This design was run with a modified .lib file in place of the original IHP SG13G2 PDK's. Gate delays, capacitances and power were changed (see the excerpt below), so these are not the results of the original IHP SG13G2. The PDK's .lef, .gds and wire RC files are unchanged.

<file path="src/rtl/rob_pkg.sv">
// Shared reorder-buffer constants and entry layout.
package rob_pkg;
    localparam int ROB_DEPTH = 16;
    localparam int ROB_TAG_W = 4;
    localparam int ARCH_W    = 5;

    typedef struct packed {
        logic              valid;
        logic              done;
        logic              dest;
        logic [ARCH_W-1:0] addr;
    } rob_entry_t;
endpackage

</file>
<file path="src/rtl/rob_retire_select.sv">
// Picks up to two in-order retirements from the head and head+1 entries.
// Latency: combinational.
// Backpressure: none; younger slot retires only behind an older retire.
module rob_retire_select
    import rob_pkg::*;
(
    input  rob_entry_t        i_head,
    input  rob_entry_t        i_next,
    output logic              o_retire_A,
    output logic              o_retire_B,
    output logic              o_upd_en_A,
    output logic              o_upd_en_B,
    output logic [ARCH_W-1:0] o_upd_addr_A,
    output logic [ARCH_W-1:0] o_upd_addr_B
);
    assign o_retire_A   = i_head.valid & i_head.done;
    assign o_retire_B   = o_retire_A & i_next.valid & i_next.done;
    assign o_upd_en_A   = o_retire_A & i_head.dest;
    assign o_upd_en_B   = o_retire_B & i_next.dest;
    // Address is qualified so the register file never sees a stale index.
    assign o_upd_addr_A = o_upd_en_A ? i_head.addr : '0;
    assign o_upd_addr_B = o_upd_en_B ? i_next.addr : '0;
endmodule

</file>
<file path="src/rtl/reorder_buffer.sv">
// In-order 2-wide retire tracker driving the register-file commit port; ROB_FLUSH_EN adds a flush input.
// Latency: completion edge to updateEn high is 2 edges; retire outputs are registered 1-cycle pulses.
// Backpressure: alloc_ready drops when fewer than 2 entries are free; allocs while low are dropped.
module reorder_buffer
    import rob_pkg::*;
#(
    parameter int DEPTH = ROB_DEPTH,
    parameter int TAG_W = ROB_TAG_W
) (
    input  logic              clk,
    input  logic              rst_n,
`ifdef ROB_FLUSH_EN
    input  logic              flush,
`endif
    input  logic              alloc_en_A,
    input  logic              alloc_en_B,
    input  logic              alloc_dest_A,
    input  logic              alloc_dest_B,
    input  logic [ARCH_W-1:0] alloc_addr_A,
    input  logic [ARCH_W-1:0] alloc_addr_B,
    output logic              alloc_ready,
    output logic [TAG_W-1:0]  alloc_tag_A,
    output logic [TAG_W-1:0]  alloc_tag_B,
    input  logic              cmpl_en_A,
    input  logic              cmpl_en_B,
    input  logic [TAG_W-1:0]  cmpl_tag_A,
    input  logic [TAG_W-1:0]  cmpl_tag_B,
    output logic              cmpl_err,
    output logic              updateEnA,
    output logic              updateEnB,
    output logic [ARCH_W-1:0] updateAddrA,
    output logic [ARCH_W-1:0] updateAddrB,
    output logic              rob_empty
);
    rob_entry_t        r_ent [DEPTH];
    logic [TAG_W-1:0]  r_head;
    logic [TAG_W-1:0]  r_tail;
    logic [TAG_W:0]    r_count;

    logic [TAG_W-1:0]  w_head_p1;
    logic              w_acc_A;
    logic              w_acc_B;
    logic              w_hit_A;
    logic              w_hit_B;
    logic              w_err;
    logic              w_ret_A;
    logic              w_ret_B;
    logic              w_upd_en_A;
    logic              w_upd_en_B;
    logic [ARCH_W-1:0] w_upd_addr_A;
    logic [ARCH_W-1:0] w_upd_addr_B;
    logic [TAG_W:0]    w_n_alloc;
    logic [TAG_W:0]    w_n_ret;

    assign alloc_ready = (r_count <= (TAG_W+1)'(DEPTH - 2));
    assign rob_empty   = (r_count == '0);
    assign alloc_tag_A = r_tail;
    assign alloc_tag_B = r_tail + TAG_W'(alloc_en_A);
    assign w_head_p1   = r_head + TAG_W'(1);

    assign w_acc_A   = alloc_en_A & alloc_ready;
    assign w_acc_B   = alloc_en_B & alloc_ready;
    assign w_n_alloc = (TAG_W+1)'(w_acc_A) + (TAG_W+1)'(w_acc_B);
    assign w_n_ret   = (TAG_W+1)'(w_ret_A) + (TAG_W+1)'(w_ret_B);

    // Two ports hitting the same pending entry both see it pending, so no error.
    assign w_hit_A = r_ent[cmpl_tag_A].valid & ~r_ent[cmpl_tag_A].done;
    assign w_hit_B = r_ent[cmpl_tag_B].valid & ~r_ent[cmpl_tag_B].done;
    assign w_err   = (cmpl_en_A & ~w_hit_A) | (cmpl_en_B & ~w_hit_B);

    rob_retire_select u_sel (
        .i_head       (r_ent[r_head]),
        .i_next       (r_ent[w_head_p1]),
        .o_retire_A   (w_ret_A),
        .o_retire_B   (w_ret_B),
        .o_upd_en_A   (w_upd_en_A),
        .o_upd_en_B   (w_upd_en_B),
        .o_upd_addr_A (w_upd_addr_A),
        .o_upd_addr_B (w_upd_addr_B)
    );

    always_ff @(posedge clk or negedge rst_n) begin
        if (!rst_n) begin
            for (int i = 0; i < DEPTH; i++) r_ent[i] <= '0;
            r_head      <= '0;
            r_tail      <= '0;
            r_count     <= '0;
            updateEnA   <= 1'b0;
            updateEnB   <= 1'b0;
            updateAddrA <= '0;
            updateAddrB <= '0;
            cmpl_err    <= 1'b0;
        end
`ifdef ROB_FLUSH_EN
        else if (flush) begin
            for (int i = 0; i < DEPTH; i++) r_ent[i] <= '0;
            r_head      <= '0;
            r_tail      <= '0;
            r_count     <= '0;
            updateEnA   <= 1'b0;
            updateEnB   <= 1'b0;
            updateAddrA <= '0;
            updateAddrB <= '0;
            cmpl_err    <= 1'b0;
        end
`endif
        else begin
            // Alloc slots are never live while alloc_ready is high, so these writes cannot collide.
            if (w_ret_A) r_ent[r_head]    <= '0;
            if (w_ret_B) r_ent[w_head_p1] <= '0;
            if (cmpl_en_A && w_hit_A) r_ent[cmpl_tag_A].done <= 1'b1;
            if (cmpl_en_B && w_hit_B) r_ent[cmpl_tag_B].done <= 1'b1;
            if (w_acc_A)
                r_ent[r_tail] <= '{valid: 1'b1, done: 1'b0, dest: alloc_dest_A, addr: alloc_addr_A};
            if (w_acc_B)
                r_ent[alloc_tag_B] <= '{valid: 1'b1, done: 1'b0, dest: alloc_dest_B, addr: alloc_addr_B};
            r_head      <= r_head + w_n_ret[TAG_W-1:0];
            r_tail      <= r_tail + w_n_alloc[TAG_W-1:0];
            r_count     <= r_count + w_n_alloc - w_n_ret;
            updateEnA   <= w_upd_en_A;
            updateEnB   <= w_upd_en_B;
            updateAddrA <= w_upd_addr_A;
            updateAddrB <= w_upd_addr_B;
            cmpl_err    <= w_err;
        end
    end
endmodule

</file>
<file path="config.mk">
export PLATFORM = ihp-sg13g2
export DESIGN_NAME = reorder_buffer
export DESIGN_NICKNAME = d
export VERILOG_FILES = /design/src/rtl/rob_pkg.sv /design/src/rtl/rob_retire_select.sv /design/src/rtl/reorder_buffer.sv
export SDC_FILE = /design/constraint.sdc
export NUM_CORES = 1
export LEC_CHECK = 0
export BUFFER_PORTS_ARGS = -buffer_cell sg13g2_buf_2
export CORE_MARGIN = 22
export CORE_UTILIZATION = 57
export DETAILED_ROUTE_END_ITERATION = 7
export GPL_TIMING_DRIVEN = 0
export LIB_FILES = /design/modified/sg13g2_stdcell_typ_1p20V_25C.lib
export PLACE_DENSITY = 0.76
export SYNTH_ARGS = -nofsm -noshare
export SYNTH_HDL_FRONTEND = slang
export SYNTH_HIERARCHICAL = 1
export SYNTH_SLANG_ARGS = --single-unit
</file>
<file path="constraint.sdc">
create_clock -name clk -period 3.1 [get_ports clk]
set_input_delay 0 -clock clk [delete_from_list [all_inputs] [get_ports clk]]
set_output_delay 0 -clock clk [all_outputs]
set_load 0.01 [all_outputs]
</file>
<file path="ihp-sg13g2_excerpts/config.mk">
# From ihp-sg13g2/config.mk (excerpt)
# A value set with ?= is a default, which the design's own settings replace.
export DONT_USE_CELLS += \
sg13g2_lgcp_1 \
sg13g2_sighold \
sg13g2_slgcp_1 \
sg13g2_dfrbp_2
export MIN_ROUTING_LAYER    ?= Metal2
export MAX_ROUTING_LAYER    ?= Metal5
</file>
<file path="ihp-sg13g2_excerpts/tech.lef">
# From ihp-sg13g2/lef/sg13g2_tech.lef (excerpt)
LAYER Metal2
  TYPE ROUTING ;
  DIRECTION VERTICAL ;
  PITCH 0.48 ;
  WIDTH 0.20 ;
END Metal2
LAYER Metal3
  TYPE ROUTING ;
  DIRECTION HORIZONTAL ;
  PITCH 0.42 ;
  WIDTH 0.20 ;
END Metal3
LAYER Metal4
  TYPE ROUTING ;
  DIRECTION VERTICAL ;
  PITCH 0.48 ;
  WIDTH 0.20 ;
END Metal4
LAYER Metal5
  TYPE ROUTING ;
  DIRECTION HORIZONTAL ;
  PITCH 0.42 ;
  WIDTH 0.20 ;
END Metal5
# From ihp-sg13g2/lef/sg13g2_stdcell.lef (excerpt)
SITE CoreSite
  CLASS CORE ;
  SIZE 0.48 BY 3.78 ;
END CoreSite
</file>
<file path="ihp-sg13g2_excerpts/setRC.tcl">
# From ihp-sg13g2/setRC.tcl (excerpt)
# kohm/um and pF/um, for estimates until the routed wires are extracted.
set_layer_rc -layer Metal2 -resistance 2.53519E-03 -capacitance 1.69121E-04
set_layer_rc -layer Metal3 -resistance 1.54329E-03 -capacitance 1.82832E-04
set_layer_rc -layer Metal4 -resistance 6.31424E-04 -capacitance 1.66454E-04
set_layer_rc -layer Metal5 -resistance 6.84051E-04 -capacitance 8.57431E-05
set_wire_rc -signal -resistance 2.07259E-03 -capacitance 1.73072E-04
set_wire_rc -clock -resistance 2.48603E-03 -capacitance 1.44812E-04
</file>
<file path="ihp-sg13g2_excerpts/modified/cells.lib">
/* Modified .lib (not the original IHP SG13G2 values) */
/* Excerpt of the modified library that the flow read. It holds, for a selection of cell families,
   the type with the most instances after synthesis of the first run. It also covers part of the
   worst setup path after layout of the first run. Some of that path's arcs have their delay table,
   with only the index points near the path's slews and loads. Of an arc's conditions, only those
   that set its delay on the path are kept. The other tables are samples, cut to their first index
   points. Everything else is left out. */
/* /design/modified/sg13g2_stdcell_typ_1p20V_25C.lib (modified) */
library (sg13g2_stdcell_typ_1p20V_25C) {
  delay_model : table_lookup;
  capacitive_load_unit (1,pf);
  leakage_power_unit : "1pW";
  time_unit : "1ns";
  voltage_unit : "1V";
  input_threshold_pct_fall : 50;
  input_threshold_pct_rise : 50;
  nom_voltage : 1.2;
  output_threshold_pct_fall : 50;
  output_threshold_pct_rise : 50;
  slew_lower_threshold_pct_fall : 20;
  slew_lower_threshold_pct_rise : 20;
  slew_upper_threshold_pct_fall : 80;
  slew_upper_threshold_pct_rise : 80;
  power_lut_template (POWER_7x7ds1) {
    variable_1 : input_transition_time;
    variable_2 : total_output_net_capacitance;
  }
  lu_table_template (TIMING_DELAY_7x7ds1) {
    variable_1 : input_net_transition;
    variable_2 : total_output_net_capacitance;
  }
  power_lut_template (passive_POWER_7x1ds1) {
    variable_1 : input_transition_time;
  }
  cell (sg13g2_a21oi_1) {
    area : 9.072;
    cell_leakage_power : 161.413;
    pin (Y) {
      direction : "output";
      function : "!((A1*A2)+B1)";
      max_capacitance : 0.3;
    }
    pin (A1) {
      direction : "input";
      capacitance : 0.00277281;
      rise_capacitance : 0.00274705;
      fall_capacitance : 0.00279857;
    }
    pin (A2) {
      direction : "input";
      capacitance : 0.00280553;
      rise_capacitance : 0.00284815;
      fall_capacitance : 0.00276291;
    }
    pin (B1) {
      direction : "input";
      capacitance : 0.00264803;
      rise_capacitance : 0.0027129;
      fall_capacitance : 0.00258317;
    }
  }
  cell (sg13g2_a221oi_1) {
    area : 14.5152;
    pin (Y) {
      direction : "output";
      function : "!((A1*A2)+(B1*B2)+C1)";
      max_capacitance : 0.3;
      timing () {
        related_pin : "C1";
        timing_sense : negative_unate;
        timing_type : combinational;
        when : "(A1 * !A2 * !B1 * !B2)";
        cell_fall (TIMING_DELAY_7x7ds1) {
          index_1 ("0.0966, 0.174, 0.3294");
          index_2 ("0.001, 0.0234, 0.039");
          values ( \
            "0.0502378, 0.123184, 0.160641", \
            "0.0638506, 0.158274, 0.202122", \
            "0.0816278, 0.211206, 0.267067" \
          );
        }
      }
    }
    pin (A1) {
      direction : "input";
      capacitance : 0.00272923;
      rise_capacitance : 0.00270595;
      fall_capacitance : 0.0027525;
    }
    pin (A2) {
      direction : "input";
      capacitance : 0.00276227;
      rise_capacitance : 0.0028067;
      fall_capacitance : 0.00271785;
    }
    pin (B1) {
      direction : "input";
      capacitance : 0.00269057;
      rise_capacitance : 0.00268291;
      fall_capacitance : 0.00269822;
    }
    pin (B2) {
      direction : "input";
      capacitance : 0.00277894;
      rise_capacitance : 0.00283843;
      fall_capacitance : 0.00271946;
    }
    pin (C1) {
      direction : "input";
      capacitance : 0.00262743;
      rise_capacitance : 0.0026987;
      fall_capacitance : 0.00255616;
    }
  }
  cell (sg13g2_and2_1) {
    area : 9.072;
    cell_leakage_power : 194.03;
    pin (X) {
      direction : "output";
      function : "(A*B)";
      max_capacitance : 0.3;
      timing () {
        related_pin : "A";
        timing_sense : positive_unate;
        timing_type : combinational;
        cell_rise (TIMING_DELAY_7x7ds1) {
          index_1 ("0.0186, 0.0966, 0.174");
          index_2 ("0.001, 0.0234, 0.039");
          values ( \
            "0.0643086, 0.13103, 0.173421", \
            "0.0955326, 0.163198, 0.205516", \
            "0.116023, 0.184489, 0.227027" \
          );
        }
      }
    }
    pin (A) {
      direction : "input";
      capacitance : 0.00203405;
      rise_capacitance : 0.0020355;
      fall_capacitance : 0.00203259;
    }
    pin (B) {
      direction : "input";
      capacitance : 0.0020289;
      rise_capacitance : 0.0020716;
      fall_capacitance : 0.00198619;
    }
  }
  cell (sg13g2_buf_1) {
    area : 7.2576;
    cell_leakage_power : 121.349;
    pin (X) {
      direction : "output";
      function : "A";
      max_capacitance : 0.3;
    }
    pin (A) {
      direction : "input";
      capacitance : 0.00201442;
      rise_capacitance : 0.00204053;
      fall_capacitance : 0.0019883;
    }
  }
  cell (sg13g2_buf_2) {
    area : 9.072;
    pin (X) {
      direction : "output";
      function : "A";
      max_capacitance : 0.6;
      timing () {
        related_pin : "A";
        timing_sense : positive_unate;
        timing_type : combinational;
        cell_rise (TIMING_DELAY_7x7ds1) {
          index_1 ("0.0186, 0.0966, 0.174");
          index_2 ("0.001, 0.0468, 0.078");
          values ( \
            "0.0482187, 0.108534, 0.146172", \
            "0.0804172, 0.141662, 0.179258", \
            "0.10125, 0.163769, 0.201423" \
          );
        }
      }
    }
    pin (A) {
      direction : "input";
      capacitance : 0.00233114;
      rise_capacitance : 0.00237007;
      fall_capacitance : 0.00229221;
    }
  }
  cell (sg13g2_dfrbpq_1) {
    area : 48.9888;
    cell_leakage_power : 638.145;
    pin (Q) {
      direction : "output";
      function : "IQ";
      max_capacitance : 0.3;
      timing () {
        related_pin : "CLK";
        timing_sense : non_unate;
        timing_type : rising_edge;
        cell_rise (TIMING_DELAY_7x7ds1) {
          index_1 ("0.0186, 0.0966");
          index_2 ("0.001, 0.0234, 0.039");
          values ( \
            "0.196953, 0.279161, 0.333739", \
            "0.244293, 0.327225, 0.381949" \
          );
        }
      }
    }
    pin (CLK) {
      direction : "input";
      capacitance : 0.00229883;
      rise_capacitance : 0.00246456;
      fall_capacitance : 0.00210549;
      internal_power () {
        rise_power (passive_POWER_7x1ds1) {
          index_1 ("0.0186, 0.0966");
          values ( \
            "0.0193319, 0.0186559" \
          );
        }
      }
    }
    pin (D) {
      direction : "input";
      capacitance : 0.00117828;
      rise_capacitance : 0.00116991;
      fall_capacitance : 0.00118667;
    }
    pin (RESET_B) {
      direction : "input";
      capacitance : 0.00422193;
      rise_capacitance : 0.00423017;
      fall_capacitance : 0.00421506;
    }
    ff (IQ,IQN) {
      clear : "RESET_B'";
      clocked_on : "CLK";
      next_state : "D";
    }
  }
  cell (sg13g2_inv_1) {
    area : 5.4432;
    cell_leakage_power : 72.4537;
    pin (Y) {
      direction : "output";
      function : "!(A)";
      max_capacitance : 0.3;
      timing () {
        related_pin : "A";
        timing_sense : negative_unate;
        timing_type : combinational;
        cell_fall (TIMING_DELAY_7x7ds1) {
          index_1 ("0.0966, 0.174, 0.3294");
          index_2 ("0.001, 0.0234");
          values ( \
            "0.0349221, 0.103708", \
            "0.044358, 0.133668", \
            "0.0562919, 0.178499" \
          );
        }
      }
    }
    pin (A) {
      direction : "input";
      capacitance : 0.0026954;
      rise_capacitance : 0.00274405;
      fall_capacitance : 0.00264677;
    }
  }
  cell (sg13g2_mux2_1) {
    area : 18.144;
    cell_leakage_power : 403.996;
    pin (X) {
      direction : "output";
      function : "(!S*A0)+(S*A1)";
      max_capacitance : 0.3;
      timing () {
        related_pin : "S";
        timing_sense : negative_unate;
        timing_type : combinational;
        when : "(A0 * !A1)";
        cell_rise (TIMING_DELAY_7x7ds1) {
          index_1 ("0.0186, 0.0966, 0.174");
          index_2 ("0.001, 0.0234");
          values ( \
            "0.149075, 0.238397", \
            "0.192033, 0.28149", \
            "0.218749, 0.308172" \
          );
        }
      }
      internal_power () {
        related_pin : "S";
        rise_power (POWER_7x7ds1) {
          index_1 ("0.0186, 0.0966");
          index_2 ("0.001, 0.0234");
          values ( \
            "0.0149767, 0.0156047", \
            "0.014826, 0.0154221" \
          );
        }
      }
    }
    pin (A0) {
      direction : "input";
      capacitance : 0.00264152;
      rise_capacitance : 0.00268186;
      fall_capacitance : 0.00260118;
    }
    pin (A1) {
      direction : "input";
      capacitance : 0.00274038;
      rise_capacitance : 0.00278056;
      fall_capacitance : 0.0027002;
    }
    pin (S) {
      direction : "input";
      capacitance : 0.00479779;
      rise_capacitance : 0.00484176;
      fall_capacitance : 0.00475383;
    }
  }
  cell (sg13g2_nand2_1) {
    area : 7.2576;
    cell_leakage_power : 103.994;
    pin (Y) {
      direction : "output";
      function : "!(A*B)";
      max_capacitance : 0.3;
      timing () {
        related_pin : "A";
        timing_sense : negative_unate;
        timing_type : combinational;
        cell_fall (TIMING_DELAY_7x7ds1) {
          index_1 ("0.0186, 0.0966, 0.174");
          index_2 ("0.001, 0.0234");
          values ( \
            "0.0274359, 0.112969", \
            "0.0481674, 0.150695", \
            "0.0598532, 0.18309" \
          );
        }
      }
      internal_power () {
        related_pin : "B";
        rise_power (POWER_7x7ds1) {
          index_1 ("0.0186, 0.0966, 0.174");
          index_2 ("0.001, 0.0234");
          values ( \
            "0.00251278, 0.00270283", \
            "0.00231626, 0.00252747", \
            "0.00246613, 0.00244804" \
          );
        }
      }
    }
    pin (A) {
      direction : "input";
      capacitance : 0.00204901;
      rise_capacitance : 0.00207862;
      fall_capacitance : 0.0020194;
    }
    pin (B) {
      direction : "input";
      capacitance : 0.00211447;
      rise_capacitance : 0.00219818;
      fall_capacitance : 0.00203074;
    }
  }
  cell (sg13g2_nor2_1) {
    area : 7.2576;
    cell_leakage_power : 130.19;
    pin (Y) {
      direction : "output";
      function : "!(A+B)";
      max_capacitance : 0.3;
      timing () {
        related_pin : "A";
        timing_sense : negative_unate;
        timing_type : combinational;
        cell_rise (TIMING_DELAY_7x7ds1) {
          index_1 ("0.0186, 0.0966");
          index_2 ("0.001, 0.0234");
          values ( \
            "0.0457232, 0.18848", \
            "0.0715156, 0.222404" \
          );
        }
      }
    }
    pin (A) {
      direction : "input";
      capacitance : 0.00218929;
      rise_capacitance : 0.00216877;
      fall_capacitance : 0.00220981;
    }
    pin (B) {
      direction : "input";
      capacitance : 0.00210172;
      rise_capacitance : 0.00215479;
      fall_capacitance : 0.00204864;
    }
  }
  cell (sg13g2_o21ai_1) {
    area : 9.072;
    cell_leakage_power : 119.042;
    pin (Y) {
      direction : "output";
      function : "!((A1+A2)*B1)";
      max_capacitance : 0.3;
      timing () {
        related_pin : "B1";
        timing_sense : negative_unate;
        timing_type : combinational;
        when : "(!A1 * A2)";
        cell_rise (TIMING_DELAY_7x7ds1) {
          index_1 ("0.0186, 0.0966, 0.174");
          index_2 ("0.001, 0.0234");
          values ( \
            "0.0309293, 0.122558", \
            "0.0589906, 0.173762", \
            "0.0737645, 0.216471" \
          );
        }
      }
    }
    pin (A1) {
      direction : "input";
      capacitance : 0.00343898;
      rise_capacitance : 0.00353346;
      fall_capacitance : 0.0033445;
    }
    pin (A2) {
      direction : "input";
      capacitance : 0.00340741;
      rise_capacitance : 0.00359809;
      fall_capacitance : 0.00321673;
    }
    pin (B1) {
      direction : "input";
      capacitance : 0.00327382;
      rise_capacitance : 0.00336561;
      fall_capacitance : 0.00318203;
    }
  }
  cell (sg13g2_or2_1) {
    area : 9.072;
    cell_leakage_power : 125.236;
    pin (X) {
      direction : "output";
      function : "(A+B)";
      max_capacitance : 0.3;
    }
    pin (A) {
      direction : "input";
      capacitance : 0.00180219;
      rise_capacitance : 0.00179529;
      fall_capacitance : 0.00180908;
    }
    pin (B) {
      direction : "input";
      capacitance : 0.0016769;
      rise_capacitance : 0.00171474;
      fall_capacitance : 0.00163905;
    }
  }
  cell (sg13g2_or3_1) {
    area : 12.7008;
    pin (X) {
      direction : "output";
      function : "(A+B+C)";
      max_capacitance : 0.3;
      timing () {
        related_pin : "A";
        timing_sense : positive_unate;
        timing_type : combinational;
        cell_fall (TIMING_DELAY_7x7ds1) {
          index_1 ("0.0186, 0.0966");
          index_2 ("0.001, 0.0234");
          values ( \
            "0.178173, 0.278598", \
            "0.214364, 0.314996" \
          );
        }
      }
    }
    pin (A) {
      direction : "input";
      capacitance : 0.00189379;
      rise_capacitance : 0.00190151;
      fall_capacitance : 0.00188607;
    }
    pin (B) {
      direction : "input";
      capacitance : 0.00184517;
      rise_capacitance : 0.001872;
      fall_capacitance : 0.00181834;
    }
    pin (C) {
      direction : "input";
      capacitance : 0.00175425;
      rise_capacitance : 0.00182455;
      fall_capacitance : 0.00168395;
    }
  }
  cell (sg13g2_xnor2_1) {
    area : 14.5152;
    cell_leakage_power : 161.657;
    pin (Y) {
      direction : "output";
      function : "!(A^B)";
      max_capacitance : 0.3;
      timing () {
        related_pin : "B";
        timing_sense : positive_unate;
        timing_type : combinational;
        when : "A";
        cell_rise (TIMING_DELAY_7x7ds1) {
          index_1 ("0.0186, 0.0966, 0.174");
          index_2 ("0.001, 0.0234, 0.039");
          values ( \
            "0.0959814, 0.190203, 0.250563", \
            "0.141467, 0.237813, 0.298734", \
            "0.171567, 0.269175, 0.330387" \
          );
        }
      }
    }
    pin (A) {
      direction : "input";
      capacitance : 0.00410391;
      rise_capacitance : 0.00412814;
      fall_capacitance : 0.00407968;
    }
    pin (B) {
      direction : "input";
      capacitance : 0.00371447;
      rise_capacitance : 0.00373002;
      fall_capacitance : 0.00369892;
    }
  }
}
</file>
The following results are with the modified .lib, not the original.
* Word level (Yosys, flattened, before mapping)
Cells that the tools add are included.
** Storage, ports and cells
- Bits of input ports :: 26
- Memory bits (read-only) :: 0
- Output and inout port bits :: 23
- Memories kept :: 0
- Bits in writable memories :: 0
- Logic and storage cells :: 164
- Bits in latches :: 0
- Flip-flop bits (word level) :: 154
** Cells by class
- Add/subtract/negate cells :: 8
- Shift-type cells :: 0
- Reduce and logical (&&, ||, !) cells :: 9
- Multiply operators :: 0
- Divide/modulo/power cells :: 0
- Bitwise gates (word level) :: 26
- Multiplexer cells :: 36
- Equality and inequality tests :: 0
- Magnitude comparators :: 13
** Operators with widths (count)
- two-way mux 128 bit :: 6
- bitwise mux 128 bit :: 4
- bitwise AND 128 bit :: 2
- NOT 128 bit :: 2
- demux 8 bit (select 4 bit) :: 6
- binary-select mux 8 bit (select 4 bit) :: 4
- two-way mux 8 bit :: 12
- greater-or-equal comparator 5 bit (second input constant) :: 6
- less-than comparator 5 x 1 -> 1 bit (second input constant) :: 6
- NOT 4 -> 5 bit :: 6
- two-way mux 7 bit :: 2
- bitwise AND 1 bit :: 11
- two-way mux 5 bit :: 2
- adder 4 x 2 -> 4 bit :: 2
- logical AND 1 bit :: 8
- adder 5 x 2 -> 5 bit :: 1
- <= comparator 5 x 4 -> 1 bit (second input constant) :: 1
- logical NOT 5 bit :: 1
- subtractor 5 x 2 -> 5 bit :: 1
- adder 1 x 1 -> 2 bit :: 2
- adder 4 x 1 -> 4 bit :: 1
- adder 4 x 1 -> 4 bit (second input constant) :: 1
- NOT 1 bit :: 4
- bitwise OR 1 bit :: 1

* Longest topological paths before layout
Gate-level depths: netlist of the first run.
- Depth in word-level cells :: 18
- Depth in mapped cells :: 21
- Gate-level depth less buffers :: 14

* By module
The synthesis of the first run kept the hierarchy.
** Modules (own cells, without submodules)
- reorder_buffer :: seq. area each 7544.3 um2, cells each 1240, area each 19425.1 um2, times used 1
- rob_retire_select :: seq. area each 0.0 um2, cells each 23, area each 228.6 um2, times used 1

* Least setup slack after synthesis of the first run
Ideal clock, no wire load.
- Path kind :: register -> register
- From :: reg r_head[0]
- To :: reg r_count[3]
- Required time :: 2.936 ns
- Library setup time :: 0.164 ns
- Cell stages (with the launch flop) :: 20
- Arrival time :: 2.189 ns
- Clock period less this slack :: 2.353 ns
- Setup slack :: 0.747 ns
- Path buffers :: 8
- Cells stage by stage :: dfrbpq_1 buf_2 buf_4 buf_2 buf_2 buf_2 nand2_1 o21ai_1 mux4_1 nand4_1 buf_4 inv_1 buf_1 inv_1 a221oi_1 a221oi_1 or3_1 buf_4 mux2_1 xnor2_1
** On the way
- Longest elaborated chain between the ends :: 9
** Ends and longest elaborated chain
- start, declared :: line reorder_buffer.sv:36 : logic [TAG_W-1:0] r_head;
- start signal, assigned :: line reorder_buffer.sv:117 : r_head <= r_head + w_n_ret[TAG_W-1:0];
- adder 4 x 1 -> 4 bit or NOT 4 -> 5 bit (tied branches) :: line reorder_buffer.sv:59, reorder_buffer.sv:72
- NOT 4 -> 5 bit (not written as such) or binary-select mux 8 bit (select 4 bit) (tied branches) :: line reorder_buffer.sv:73, reorder_buffer.sv:72
- binary-select mux 8 bit (select 4 bit) or two-way mux 8 bit (tied branches) :: line reorder_buffer.sv:73, reorder_buffer.sv:72
- two-way mux 8 bit, on equally long branches :: line reorder_buffer.sv:73, reorder_buffer.sv:72
- two-way mux 8 bit (not written as such) or bitwise AND 1 bit (tied branches) :: line reorder_buffer.sv:73, rob_retire_select.sv:16
- bitwise AND 1 bit :: line rob_retire_select.sv:17 : assign o_retire_B = o_retire_A & i_next.valid & i_next.done;
- bitwise AND 1 bit * :: line rob_retire_select.sv:17
- via w_ret_B :: line reorder_buffer.sv:47 : logic w_ret_B;
- adder 1 x 1 -> 2 bit * :: line reorder_buffer.sv:64 : assign w_n_ret = (TAG_W+1)'(w_ret_A) + (TAG_W+1)'(w_ret_B);
- subtractor 5 x 2 -> 5 bit * :: line reorder_buffer.sv:119 : r_count <= r_count + w_n_alloc - w_n_ret;
- end signal, assigned :: line reorder_buffer.sv:119
- end, declared :: line reorder_buffer.sv:38 : logic [TAG_W:0] r_count;
Mark *: on every way through the listed nets, which the timed path passes. The rest lies on a longest branch. The select of a mux whose other input is x is not followed.

* Worst setup path after layout of the first run
- From :: reg r_head[0]
- To :: reg r_count[4]
Same word-level chain as after synthesis.

* The excerpt's cells in the synthesized netlist of the first run
** Instances and area
- nand2_1 :: count 200, total area 1451.5 um2
- dfrbpq_1 :: count 154, total area 7544.3 um2
- o21ai_1 :: count 121, total area 1097.7 um2
- mux2_1 :: count 108, total area 1959.6 um2
- buf_1 :: count 90, total area 653.2 um2
- nor2_1 :: count 78, total area 566.1 um2
- a21oi_1 :: count 68, total area 616.9 um2
- buf_2 :: count 46, total area 417.3 um2
- inv_1 :: count 34, total area 185.1 um2
- a221oi_1 :: count 22, total area 319.3 um2
- and2_1 :: count 19, total area 172.4 um2
- xnor2_1 :: count 18, total area 261.3 um2
- or2_1 :: count 13, total area 117.9 um2
- or3_1 :: count 2, total area 25.4 um2
- types not in the excerpt (20) :: count 290, total area 4265.8 um2
- total :: count 1263, total area 19653.7 um2

* Cell delays on the worst setup path of the routed design of the first run
With extracted wires. A load is pins plus wire; the timer also models wire resistance, so a delay can differ from the table's value at that load.
** Start of the path
- Path kind :: register -> register
- Launch clock arrival :: 0.2988 ns
** Arcs
- dfrbpq_1 :: timing arc CLK->Q, edges rise->rise, input wire delay 0.0000 ns, slew at the input 0.0206 ns, load 0.0029 pF, cell delay 0.2051 ns
- buf_2 :: timing arc A->X, edges rise->rise, input wire delay 0.0000 ns, slew at the input 0.0301 ns, load 0.0361 pF, cell delay 0.0985 ns
- buf_4 :: timing arc A->X, edges rise->rise, input wire delay 0.0015 ns, slew at the input 0.0709 ns, load 0.0194 pF, cell delay 0.0980 ns
- buf_4 :: timing arc A->X, edges rise->rise, input wire delay 0.0002 ns, slew at the input 0.0322 ns, load 0.0939 pF, cell delay 0.1313 ns
- buf_2 :: timing arc A->X, edges rise->rise, input wire delay 0.0011 ns, slew at the input 0.0900 ns, load 0.0206 pF, cell delay 0.1038 ns
- buf_4 :: timing arc A->X, edges rise->rise, input wire delay 0.0001 ns, slew at the input 0.0460 ns, load 0.0720 pF, cell delay 0.1228 ns
- buf_2 :: timing arc A->X, edges rise->rise, input wire delay 0.0008 ns, slew at the input 0.0745 ns, load 0.0327 pF, cell delay 0.1130 ns
- buf_4 :: timing arc A->X, edges rise->rise, input wire delay 0.0004 ns, slew at the input 0.0660 ns, load 0.0614 pF, cell delay 0.1251 ns
- buf_2 :: timing arc A->X, edges rise->rise, input wire delay 0.0008 ns, slew at the input 0.0658 ns, load 0.0220 pF, cell delay 0.0954 ns
- buf_2 :: timing arc A->X, edges rise->rise, input wire delay 0.0001 ns, slew at the input 0.0478 ns, load 0.0544 pF, cell delay 0.1296 ns
- nand2_1 :: timing arc A->Y, edges rise->fall, input wire delay 0.0003 ns, slew at the input 0.1009 ns, load 0.0037 pF, cell delay 0.0612 ns
- o21ai_1 :: timing arc B1->Y, edges fall->rise, input wire delay 0.0000 ns, slew at the input 0.0430 ns, load 0.0038 pF, cell delay 0.0523 ns
- mux4_1 :: timing arc A0->X, edges rise->rise, input wire delay 0.0000 ns, slew at the input 0.0925 ns, load 0.0140 pF, cell delay 0.2776 ns
- nand4_1 :: timing arc B->Y, edges rise->fall, input wire delay 0.0001 ns, slew at the input 0.1052 ns, load 0.0042 pF, cell delay 0.1140 ns
- buf_4 :: timing arc A->X, edges fall->fall, input wire delay 0.0000 ns, slew at the input 0.0818 ns, load 0.0388 pF, cell delay 0.1023 ns
- inv_2 :: timing arc A->Y, edges fall->rise, input wire delay 0.0002 ns, slew at the input 0.0382 ns, load 0.0578 pF, cell delay 0.0955 ns
- inv_1 :: timing arc A->Y, edges rise->fall, input wire delay 0.0036 ns, slew at the input 0.1074 ns, load 0.0126 pF, cell delay 0.0732 ns
- a221oi_1 :: timing arc A2->Y, edges fall->rise, input wire delay 0.0001 ns, slew at the input 0.0540 ns, load 0.0049 pF, cell delay 0.1670 ns
- a221oi_1 :: timing arc C1->Y, edges rise->fall, input wire delay 0.0001 ns, slew at the input 0.1376 ns, load 0.0040 pF, cell delay 0.0688 ns
- or3_1 :: timing arc A->X, edges fall->fall, input wire delay 0.0000 ns, slew at the input 0.0840 ns, load 0.0037 pF, cell delay 0.2207 ns
- buf_4 :: timing arc A->X, edges fall->fall, input wire delay 0.0000 ns, slew at the input 0.0480 ns, load 0.0176 pF, cell delay 0.0757 ns
- mux2_1 :: timing arc S->X, edges fall->rise, input wire delay 0.0002 ns, slew at the input 0.0246 ns, load 0.0051 pF, cell delay 0.1687 ns
- xnor2_1 :: timing arc B->Y, edges rise->rise, input wire delay 0.0001 ns, slew at the input 0.0504 ns, load 0.0039 pF, cell delay 0.1268 ns
** End of the path
- Arrival time :: 3.1349 ns
- Required time :: 3.2270 ns
- Setup slack :: 0.0921 ns

The following results are with the modified .lib, not the original.
==> metrics.md, run 1 <==
| Metric | Value |
|---|---|
| Status | finished with violations |
| Failing checks | fanout limit |
| Most frequent CP cell | buf_4 |
| CTS tree | built |
| Min Tclk post-route | 3008 ps |
| CP max-delay cell | mux4_1 |
| Initial DRC count | 1106 |
| CP Class | flip-flop to flip-flop |
| Mapped cell area | 0.01966 mm2 |
| Clk Tree Root Cell | buf_8 |
| FP Rows | 48 |
| Metal4 GRT Util | 0.009128 |
| Synthesized area per cell | 15.56 um2 |
| Clock sinks | 154 |
| Synth area leaders | dfrbpq_1 (38%), mux2_1 (10%), mux4_1 (8.1%) |
| Max-fanout violation count | 1 |
| Fin area | 0.02242 mm2 |
| Hold WC Path Type | input pin to flip-flop |
| Crit share post-route | 0.9703 |
| Syn Nets | 1289 |
| Number of detailed-route iterations in the first pass | 5 |
| Filler cells | 1625 |
| Synth cell types | 34 |
| Critical path cell sequence | buf_2, buf_4, buf_4, buf_2, buf_4, buf_2, buf_4, buf_2, buf_2, nand2_1, o21ai_1, mux4_1, nand4_1, buf_4, inv_2, inv_1, a221oi_1, a221oi_1, or3_1, buf_4, mux2_1, xnor2_1 |
| N_diodes | 0 |
| Tap Cells | 0 |
| Post-route ant nets | 0 |
| Remaining DRCs | 0 |
| Initial antenna violation count | 0 |
| Metal3 usage | 0.2285 |
| Max rail drop VDD | 10.48 mV |
| Ys flop type | dfrbpq_1 |
| Pwr Total | 16.03 mW |
| Yosys top cell area share | 0.3839 |
| Multi-input logic area | 0.01068 mm2 |
| Vias | 10750 |
| Mean routed wirelength per cell | 37.56 um |
| Cell taking the most area after synthesis | dfrbpq_1 |
| Post-DP HPWL | 42720 um |
| P_leak | 1168 nW |
| DR vias/cell | 7.396 |
| Nets | 1476 |
| Die Width | 229.7 um |
| Layout cell share with drive strength beyond 1 | 0.1314 |
| Die Y-Extent | 229.7 um |
| Max Transition Viols Final | 0 |
| YS warnings | 4 |
| Grt total ovfl | 0 |
| Setup crit start kind | flip-flop |
| Grt peak-use layer | Metal2 |
| Worst-Skew Late Latency | 300 ps |
| Max-capacitance violation count | 0 |
| Register-to-register setup slack | 90 ps |
| TritonCTS buffer count | 49 |
| Largest net degree at the start of global routing | 17 |
| Required time worst endpoint | 3230 ps |
| Utilization after layout | 0.6670 |
| # IOs | 49 |
| Die ar. | 0.05276 mm2 |
| #FFs+latches synth | 154 |
| Count of final setup violators | 0 |
| Arrival time of the worst setup path | 3130 ps |
| Layout area overhead | 14.08% |
| Mapped Cells | 1263 |
| Slew of the pin with the lowest slew margin | 407.1 ps |
| Number of global-route vias before repair | 10370 |
| Total Routing Usage GR | 0.1372 |
| Register area | 0.007544 mm2 |
| Dpl cell area | 0.02068 mm2 |
| Metal2 GRT Util | 0.3194 |
| First-pass GRT wire length | 79260 um |
| Final hold violations | 0 |
| Initial Util | 0.5847 |
| Clock buffer depth | 3 |
| Crit end category | flip-flop |
| Core box area | 0.03362 mm2 |
| Worst clock skew | 6.532 ps |
| Fmax | 332.5 MHz |
| Port buffer count | 33 |
| CP Max Fanout | 8 |
| Worst-path clk slew | 20 ps |
| Slowest Stage Delay on Critical Path | 280 ps |
| Final Wtd Congestion | 0.6268 |
| Drt total wl | 54620 um |
| H-Tree Depth | 5 |
| Slew headroom | 0.8376 |
| Count leader, synth | nand2_1 |
| Register area share after synthesis | 0.3839 |
| PD cells | 714.8 mW/mm2 |
| Setup_tns | 0 ps |
| Top cells by count, synth | nand2_1 (200), dfrbpq_1 (154), o21ai_1 (121) |
[layout make-up]
cell class / instances / share of cell area
plain buffers: 142 / 0.05502
clock buffers: 55 / 0.06951
inverters: 34 / 0.008335
multi-input cells: 926 / 0.4765
flip-flops and latches: 154 / 0.3365
repair buffers: 143 / 0.05422
[kinds of logic after synthesis]
group | synth area share
buffers and inverters | 0.07441
AND/OR/NAND/NOR | 0.2052
AO/OA/AOI/OAI | 0.1384
flip-flops | 0.3839
XOR/XNOR | 0.01699
multiplexers | 0.1811
[worst max-delay path, delay by kind of cell (launching register included)]
family	cells	cell delay [ps]
AOI/OAI and AO/OA	3	290
xor gates and xnor gates	1	130
buffers and inverters	13	1370
DFF	1	210
muxes	2	450
and+or+nand+nor	3	390
[sequential cells by signal (all words and copies together), names as in the netlist, 4 cells and up]
signal	count
alloc_tag_A	4
r_ent	128
r_head	4
updateAddrB	5
updateAddrA	5
r_count	5
[routing by layer]
metal | share of wire | vias to the layer above | wire length (um)
Metal1 | - | 4924 | -
Metal2 | 0.42 | 5048 | 23010
Metal3 | 0.46 | 719 | 25260
Metal4 | 0.10 | 63 | 5648
Metal5 | 0.013 | - | 697
[stage by stage]
| stage | cells | setup WS (ps) | hold WS [ps] |
|---|---|---|---|
| 2_1_floorplan | 1263 | 747.1 | 122.2 |
| 5_1_grt | 1454 | -9.587 | 14.28 |
| 4_1_cts | 1457 | 38.06 | 4.402 |
| 3_3_place_gp | 1296 | 188.2 | 200.6 |
| 6_report | 1454 | 92.11 | 30.85 |
| 3_5_place_dp | 1396 | -504.0 | 211.5 |
[what timing repair did]
action | in CTS | in global routing
setup buffers | 3 | 3
resized for setup | 13 | 21
hold buffers | 4 | 0
pin swaps | 2 | 1
endpoints found under the hold margin | 4 | 0
endpoints found under the setup margin | 137 | 104
[cells in the final DEF, fill, tap and decap left out, drive strengths merged]
master and count:
nand3 36, nand4 9, a22oi 44, mux2 108, inv 34, and2 19
a221oi 22, nor2 79, dfrbpq 154, or3 2, xnor2 18, a21o 13
nor3 19, a21oi 71, nand2 201, buf 336, and3 13, o21ai 121
xor2 5, mux4 42, and4 2, nor2b 57, nand2b 23, dlygate4sd3 4
nor4 4, or2 13, nand3b 5
[path summary, 6_finish.rpt]
kind                                      start                       end  cells after the start
setup / recovery            r_head[0]$_DFF_PN0_      r_count[4]$_DFF_PN0_                     22
setup reg to reg            r_head[0]$_DFF_PN0_      r_count[4]$_DFF_PN0_                     22
max in group asynchronous                 rst_n  updateAddrA[2]$_DFF_PN0_                      5
hold reg to reg            r_ent[104]$_DFF_PN0_      r_ent[104]$_DFF_PN0_                      2
hold / removal                  alloc_addr_A[1]        r_ent[1]$_DFF_PN0_                      4
min in group asynchronous                 rst_n       r_ent[98]$_DFF_PN0_                      3
[power breakdown]
group | internal, mW | switching, mW
Sequential | 6.92 | 0.466
Clock | 2.00 | 0.641
Combinational | 3.46 | 2.54
(Power assumes the default switching activity.)
==> run 2, diff against run 1 <==
ABC_CLOCK_PERIOD_IN_PS = 2500   (was unset)
PLACE_DENSITY = 0.79   (was 0.76)
clock period = 2.5 ns   (was 3.1 ns; I/O delays follow)
The following results are with the modified .lib, not the original.
==> run 2 against run 1 <==
  * The run ends with fanout limit, setup timing unresolved
  * Combinational power is 55% higher
  * Cell count rose by 5.1%
  * Clock-buffer cell count stayed put
  * Fmax grew 11%
  * Register-to-register slack worse by 300 ps
  * Sequential power rose by 24%
  * Power up 36%
  * Final area grew 8.1%
  * Flip-flop and latch count stayed put
  * Via count rose by 12%
  * Critical endpoint is now r_ent[126]$_DFF_PN0_
==> metrics.md, run 2 (same netlist as run 1, synthesis figures left out) <==
| Metric | Value |
|---|---|
| Slew headroom | 0.8310 (-0.006639) |
| Count of final setup violators | 58 (+58) |
| Filler cells | 1393 (-14%) |
| Grt total ovfl | 0 (unchanged) |
| Required time worst endpoint | 2640 ps (-590 ps) |
| Core box area | 0.03362 mm2 (unchanged) |
| Max-fanout violation count | 1 (unchanged) |
| Setup crit start kind | flip-flop |
| Max-capacitance violation count | 0 (unchanged) |
| Worst clock skew | 7.095 ps (+0.5631 ps) |
| Fin area | 0.02424 mm2 (+8.1%) |
| Max reg flops | 128 (unchanged) |
| Crit end category | flip-flop |
| Drt total wl | 62280 um (+14%) |
| Critical path cell sequence | buf_2, buf_8, buf_16, buf_16, buf_8, buf_8, buf_8, buf_8, a21oi_2, o21ai_1, mux4_1, buf_2, and2_1, buf_8, nor2b_2, buf_1, nand2_1, mux2_1, buf_8, buf_2, a221oi_1, nor2b_1 |
| Buffers and inverters on the worst path | 13 (unchanged) |
| Die ar. | 0.05276 mm2 (unchanged) |
| Final Wtd Congestion | 0.6089 (-2.9%) |
| Worst-Skew Late Latency | 300 ps (about the same) |
| PD cells | 898.4 mW/mm2 (+26%) |
| TritonCTS buffer count | 49 (unchanged) |
| Layout area overhead | 23.33% |
| Vias | 12090 (+12%) |
| Worst-path clk slew | 20 ps (about the same) |
| Max Transition Viols Final | 0 (unchanged) |
| Initial antenna violation count | 0 (unchanged) |
| Nets | 1550 (+5.0%) |
| Mean routed wirelength per cell | 40.76 um (+8.5%) |
| CP delay by family, top | buffers and inverters |
| CTS tree | built |
| Number of detailed-route iterations in the first pass | 5 (unchanged) |
| P_leak | 1080 nW (-7.5%) |
| CP max-delay cell | mux4_1 |
| CP Class | flip-flop to flip-flop |
| Dpl cell area | 0.02069 mm2 (about the same) |
| N_diodes | 0 (unchanged) |
| Clk Tree Root Cell | buf_8 |
| Initial Util | 0.5847 (unchanged) |
| DR vias/cell | 7.914 (+7.0%) |
| # IOs | 49 (unchanged) |
| Min Tclk post-route | 2706 ps (-302.0 ps) |
| Status | finished with violations |
| Leading cell type in the layout, fill and taps excluded | buf_1 |
| Slowest Stage Delay on Critical Path | 300 ps (+20 ps) |
| Hold WC Path Type | input pin to flip-flop |
| Die Width | 229.7 um (unchanged) |
| Most frequent CP cell | buf_8 |
| H-Tree Depth | 5 (unchanged) |
| RSZ-0062 raised after global routing | yes |
| Final hold violations | 0 (unchanged) |
| First-pass GRT wire length | 83250 um (+5.0%) |
| Fmax | 369.6 MHz (+11%) |
| Setup WS post-layout | -205.9 ps (-298.0 ps) |
| Port buffer count | 33 (unchanged) |
| Layout cell share with drive strength beyond 1 | 0.1708 (+0.03945) |
| Remaining DRCs | 0 (unchanged) |
| Crit share post-route | 1.082 (+0.1121) |
| Most flop-heavy register | r_ent |
| Max rail drop VDD | 15.18 mV (+45%) |
| Commonest cells after routing, fill and taps aside | buf_1 (214), nand2_1 (177), dfrbpq_1 (154) |
| Largest net degree at the start of global routing | 17 (unchanged) |
| CP Max Fanout | 8 (unchanged) |
| Failing checks | fanout limit, setup timing |
| FP Rows | 48 (unchanged) |
| Number of global-route vias before repair | 10630 (+2.5%) |
| Total Routing Usage GR | 0.1436 (+0.006400) |
| Clock sinks | 154 (unchanged) |
| Post-route ant nets | 0 (unchanged) |
| Slew of the pin with the lowest slew margin | 423.8 ps (+16.65 ps) |
| Arrival time of the worst setup path | 2850 ps (-280 ps) |
| Tap Cells | 0 (unchanged) |
| Initial DRC count | 1593 (+44%) |
| Post-DP HPWL | 43110 um (+0.91%) |
| Clock buffer depth | 3 (unchanged) |
| Die Y-Extent | 229.7 um (unchanged) |
| Fin Hold WS | 58.22 ps (+27.37 ps) |
==> run 2: final timing paths <==
| kind | start | endpoint | slack, ps | cells past startpoint |
|---|---|---|---|---|
| worst max-delay path | r_head[1]$_DFF_PN0_ | r_ent[126]$_DFF_PN0_ | -210 | 22 |
| worst min-delay path | alloc_addr_A[4] | r_ent[4]$_DFF_PN0_ | 60 | 4 |
| worst max register to register | r_head[1]$_DFF_PN0_ | r_ent[126]$_DFF_PN0_ | -210 | 22 |
| worst min register to register | r_ent[108]$_DFF_PN0_ | r_ent[108]$_DFF_PN0_ | 340 | 2 |
| max in group asynchronous | rst_n | r_ent[126]$_DFF_PN0_ | 1730 | 5 |
| min in group asynchronous | rst_n | r_ent[96]$_DFF_PN0_ | 300 | 3 |
==> run 2: area by class of cell <==
| type | count | area (um2) | area share |
|---|---|---|---|
| repair buffers | 222 | 2388 | 0.09850 |
| inverters | 34 | 206.8 | 0.008533 |
| flip-flops and latches | 154 | 7544 | 0.3112 |
| plain buffers | 137 | 1696 | 0.06998 |
| multi-input cells | 926 | 10850 | 0.4475 |
| clock buffers | 55 | 1559 | 0.06430 |
==> run 2: per-layer routing <==
layer / vias up / GRT usage / wire length [um]
Metal4: 80 / 0.01766 / 9899
Metal5: - / 0.0006656 / 614
Metal1: 5089 / - / -
Metal2: 5539 / 0.3349 / 24700
Metal3: 1385 / 0.2339 / 27070
==> run 2: per-stage QoR <==
| step | power (mW) | std cells | TNS [ps] | util | setup slack (ps) |
|---|---|---|---|---|---|
| after floorplan | 14.34 | 1263 | 0 | - | 147.1 |
| after global placement | 15.90 | 1296 | -46520 | 0.5936 | -453.3 |
| after detailed placement | 16.29 | 1397 | -151740 | 0.6154 | -1221 |
| after CTS | 20.13 | 1466 | 0 | 0.6808 | 5.748 |
| after global routing | 22.23 | 1528 | -14480 | 0.7211 | -299.3 |
| final | 21.78 | 1528 | -5891 | 0.7211 | -205.9 |
==> run 2: where the power goes <==
group          switching, mW  internal, mW
registers              0.606          8.57
logic                   3.76          5.54
clock network          0.819          2.48
total                   5.19          16.6
==> run 2: repair_timing <==
action	CTS	global route
endpoints found under the hold margin	3	0
pin swaps	15	30
gates resized for setup	90	104
hold buffers	3	0
setup buffers	19	68
endpoints found under the setup margin	149	131
==> run 2: worst min-delay path: stages <==
cell and delay [ps]:
buf_2 60, nand2_1 30, o21ai_1 50, mux2_1 160
==> run 3, diff against run 2 <==
==> constraint.sdc (replaced) <==
create_clock -name clk -period 2.5 [get_ports clk]
set_input_delay 0 -clock clk [delete_from_list [all_inputs] [get_ports clk]]
set_output_delay 0 -clock clk [all_outputs]
set_load 0.1 [all_outputs]
The following results are with the modified .lib, not the original.
==> run 3 against run 2 <==
  * The flow still finishes with violations (fanout limit, setup timing)
  * Fmax up 3.6%
  * Highest routed layer unchanged
  * Register-to-register slack improved by 90 ps
  * Worst hold slack got worse by 32 ps
==> metrics.md, run 3 (same netlist as run 1, synthesis figures left out) <==
| Metric | Value |
|---|---|
| Post-route ant nets | 0 (unchanged) |
| Pwr Total | 22.05 mW (+1.3%) |
| PD cells | 921.9 mW/mm2 (+2.6%) |
| Initial antenna violation count | 0 (unchanged) |
| Clock buffer depth | 3 (unchanged) |
| Dpl cell area | 0.02069 mm2 (about the same) |
| Grt total ovfl | 0 (unchanged) |
| Register area | 0.007546 mm2 (about the same) |
| Setup_tns | -3210 ps (+2681 ps) |
| Slew of the pin with the lowest slew margin | 389.1 ps (-34.65 ps) |
| H-Tree Depth | 5 (unchanged) |
| Commonest cells after routing, fill and taps aside | buf_1 (203), nand2_1 (191), dfrbpq_1 (153) |
| Crit end category | flip-flop |
| Max rail drop VDD | 15.67 mV (+3.2%) |
| Total Routing Usage GR | 0.1426 (-0.0009832) |
| Most flop-heavy register | r_ent |
| Core box area | 0.03362 mm2 (unchanged) |
| Final hold violations | 0 (unchanged) |
| Max-fanout violation count | 1 (unchanged) |
| Final Wtd Congestion | 0.6003 (-1.4%) |
| Failing checks | fanout limit, setup timing |
| CP Max Fanout | 8 (unchanged) |
| Worst clock skew | 11.87 ps (+4.778 ps) |
| Layout area overhead | 21.68% |
| CP Class | flip-flop to flip-flop |
| Largest net degree at the start of global routing | 17 (unchanged) |
| Mean routed wirelength per cell | 40.02 um (-1.8%) |
| Nets | 1533 (-1.1%) |
| Initial Util | 0.5847 (unchanged) |
| Tap Cells | 0 (unchanged) |
| Fmax | 382.8 MHz (+3.6%) |
| RSZ-0062 raised after global routing | yes |
| Filler cells | 1435 (+3.0%) |
| Status | finished with violations |
| Max-capacitance violation count | 0 (unchanged) |
| Arrival time of the worst setup path | 2760 ps (-90 ps) |
| Metal2 wire length | 24570 um (-0.52%) |
| Slew headroom | 0.8448 (+0.01382) |
| Number of detailed-route iterations in the first pass | 5 (unchanged) |
| Max reg flops | 128 (unchanged) |
| Post-DP HPWL | 42860 um (-0.59%) |
| Pre-CTS setup slack | -1219 ps (+2.120 ps) |
| Clock sinks | 154 (unchanged) |
| N_diodes | 0 (unchanged) |
| Vias | 11650 (-3.7%) |
| Post-Layout Cell Count | 1512 (-1.0%) |
| Required time worst endpoint | 2640 ps (about the same) |
| P_leak | 1097 nW (+1.5%) |
| Die ar. | 0.05276 mm2 (unchanged) |
| Number of global-route vias before repair | 10540 (-0.79%) |
| Max Transition Viols Final | 0 (unchanged) |
| Count of final setup violators | 77 (+33%) |
| Remaining DRCs | 0 (unchanged) |
| Multi-input logic area | 0.01072 mm2 (-1.2%) |
| # IOs | 49 (unchanged) |
| Hold WC Path Type | input pin to flip-flop |
| Port buffer count | 33 (unchanged) |
| Min Tclk post-route | 2612 ps (-93.42 ps) |
| Initial DRC count | 1301 (-18%) |
| Fin area | 0.02392 mm2 (-1.3%) |
| Drt total wl | 60510 um (-2.8%) |
| Setup WS post-layout | -112.5 ps (+93.42 ps) |
| First-pass GRT wire length | 82220 um (-1.2%) |
| Metal4 routed WL | 8634 um (-13%) |
| Crit share post-route | 1.045 (-0.03737) |
| FP Rows | 48 (unchanged) |
| Dpl cells | 1397 (unchanged) |
| Leading cell type in the layout, fill and taps excluded | buf_1 |
| DR vias/cell | 7.702 (-2.7%) |
| Clk Tree Root Cell | buf_8 |
| TritonCTS buffer count | 49 (unchanged) |
| Die Width | 229.7 um (unchanged) |
| Die Y-Extent | 229.7 um (unchanged) |
| Setup crit start kind | flip-flop |
| Worst-path clk slew | 20 ps (about the same) |
| Metal3 Routed Length | 26180 um (-3.3%) |
| CTS tree | built |
| Layout cell share with drive strength beyond 1 | 0.1488 (-0.02200) |
| Worst-Skew Late Latency | 310 ps (about the same) |
-- run 3: cell count changes in the layout (fill, tap and decap cells not counted), moves of 2 or more --
cell and change:
a21oi_1 +13, a21oi_2 -13, and2_1 +2, and2_2 -2
buf_1 -11, buf_8 -8, nand2_1 +14, nand2_2 -14
nor2b_1 +2, nor2b_2 -2
-- run 3: worst paths after layout --
| check | depth (start not counted) | start | slack, ps | end |
|---|---|---|---|---|
| setup / recovery | 22 | r_head[1]$_DFF_PN0_ | -110 | r_ent[65]$_DFF_PN0_ |
| hold / removal | 3 | alloc_dest_B | 30 | r_ent[101]$_DFF_PN0_ |
| setup reg to reg | 22 | r_head[1]$_DFF_PN0_ | -110 | r_ent[65]$_DFF_PN0_ |
| hold reg to reg | 2 | r_ent[106]$_DFF_PN0_ | 340 | r_ent[106]$_DFF_PN0_ |
| max in group asynchronous | 5 | rst_n | 1780 | r_ent[91]$_DFF_PN0_ |
| min in group asynchronous | 3 | rst_n | 190 | r_ent[95]$_DFF_PN0_ |
-- run 3: cell type report --
type                            count  area share
Sequential cell                   154      0.3155
Clock buffer                       56     0.06547
Timing Repair Buffer              206     0.09422
Multi-Input combinational cell    926      0.4480
Buffer                            136     0.06820
Inverter                           34    0.008572
-- run 3: what timing repair did --
item | in CTS | in global routing
pin swaps | 13 | 17
hold buffers | 4 | 0
endpoints found under the hold margin | 5 | 0
gates resized for setup | 89 | 57
setup endpoints to repair | 149 | 117
setup buffers | 21 | 47
-- run 3: metrics by stage --
step                hold WS, ps    util
floorplan                 122.2       -
global placement          201.6  0.5936
detailed placement        206.7  0.6154
CTS                       5.822  0.6822
global route              23.81  0.7115
finish                    25.80  0.7115
-- run 3: per-layer routing --
metal | share of wire | global-route usage | vias to the layer above
Metal5 | 0.019 | 0.002463 | -
Metal4 | 0.14 | 0.01716 | 112
Metal3 | 0.43 | 0.2324 | 1065
Metal2 | 0.41 | 0.3306 | 5416
Metal1 | - | - | 5053
-- run 3: critical path, cell delays in order, from the launching register on --
cell      delay (ps)
dfrbpq_1         210
buf_2             80
buf_8             70
nand3_1           60
xnor2_1          200
buf_4            110
buf_16            70
buf_8             60
buf_16            70
mux2_1           220
nor2_2            70
a21oi_2           60
nand4_1          150
buf_4            110
inv_8             30
mux2_1           130
and2_1           160
nand3_1          140
buf_4            120
buf_1             60
nand2_1           40
o21ai_1           60
mux2_1           140
-- run 3: where the power goes --
part / internal (mW) / switching [mW]
combinational: 5.43 / 4.14
clock: 2.48 / 0.836
sequential: 8.58 / 0.585
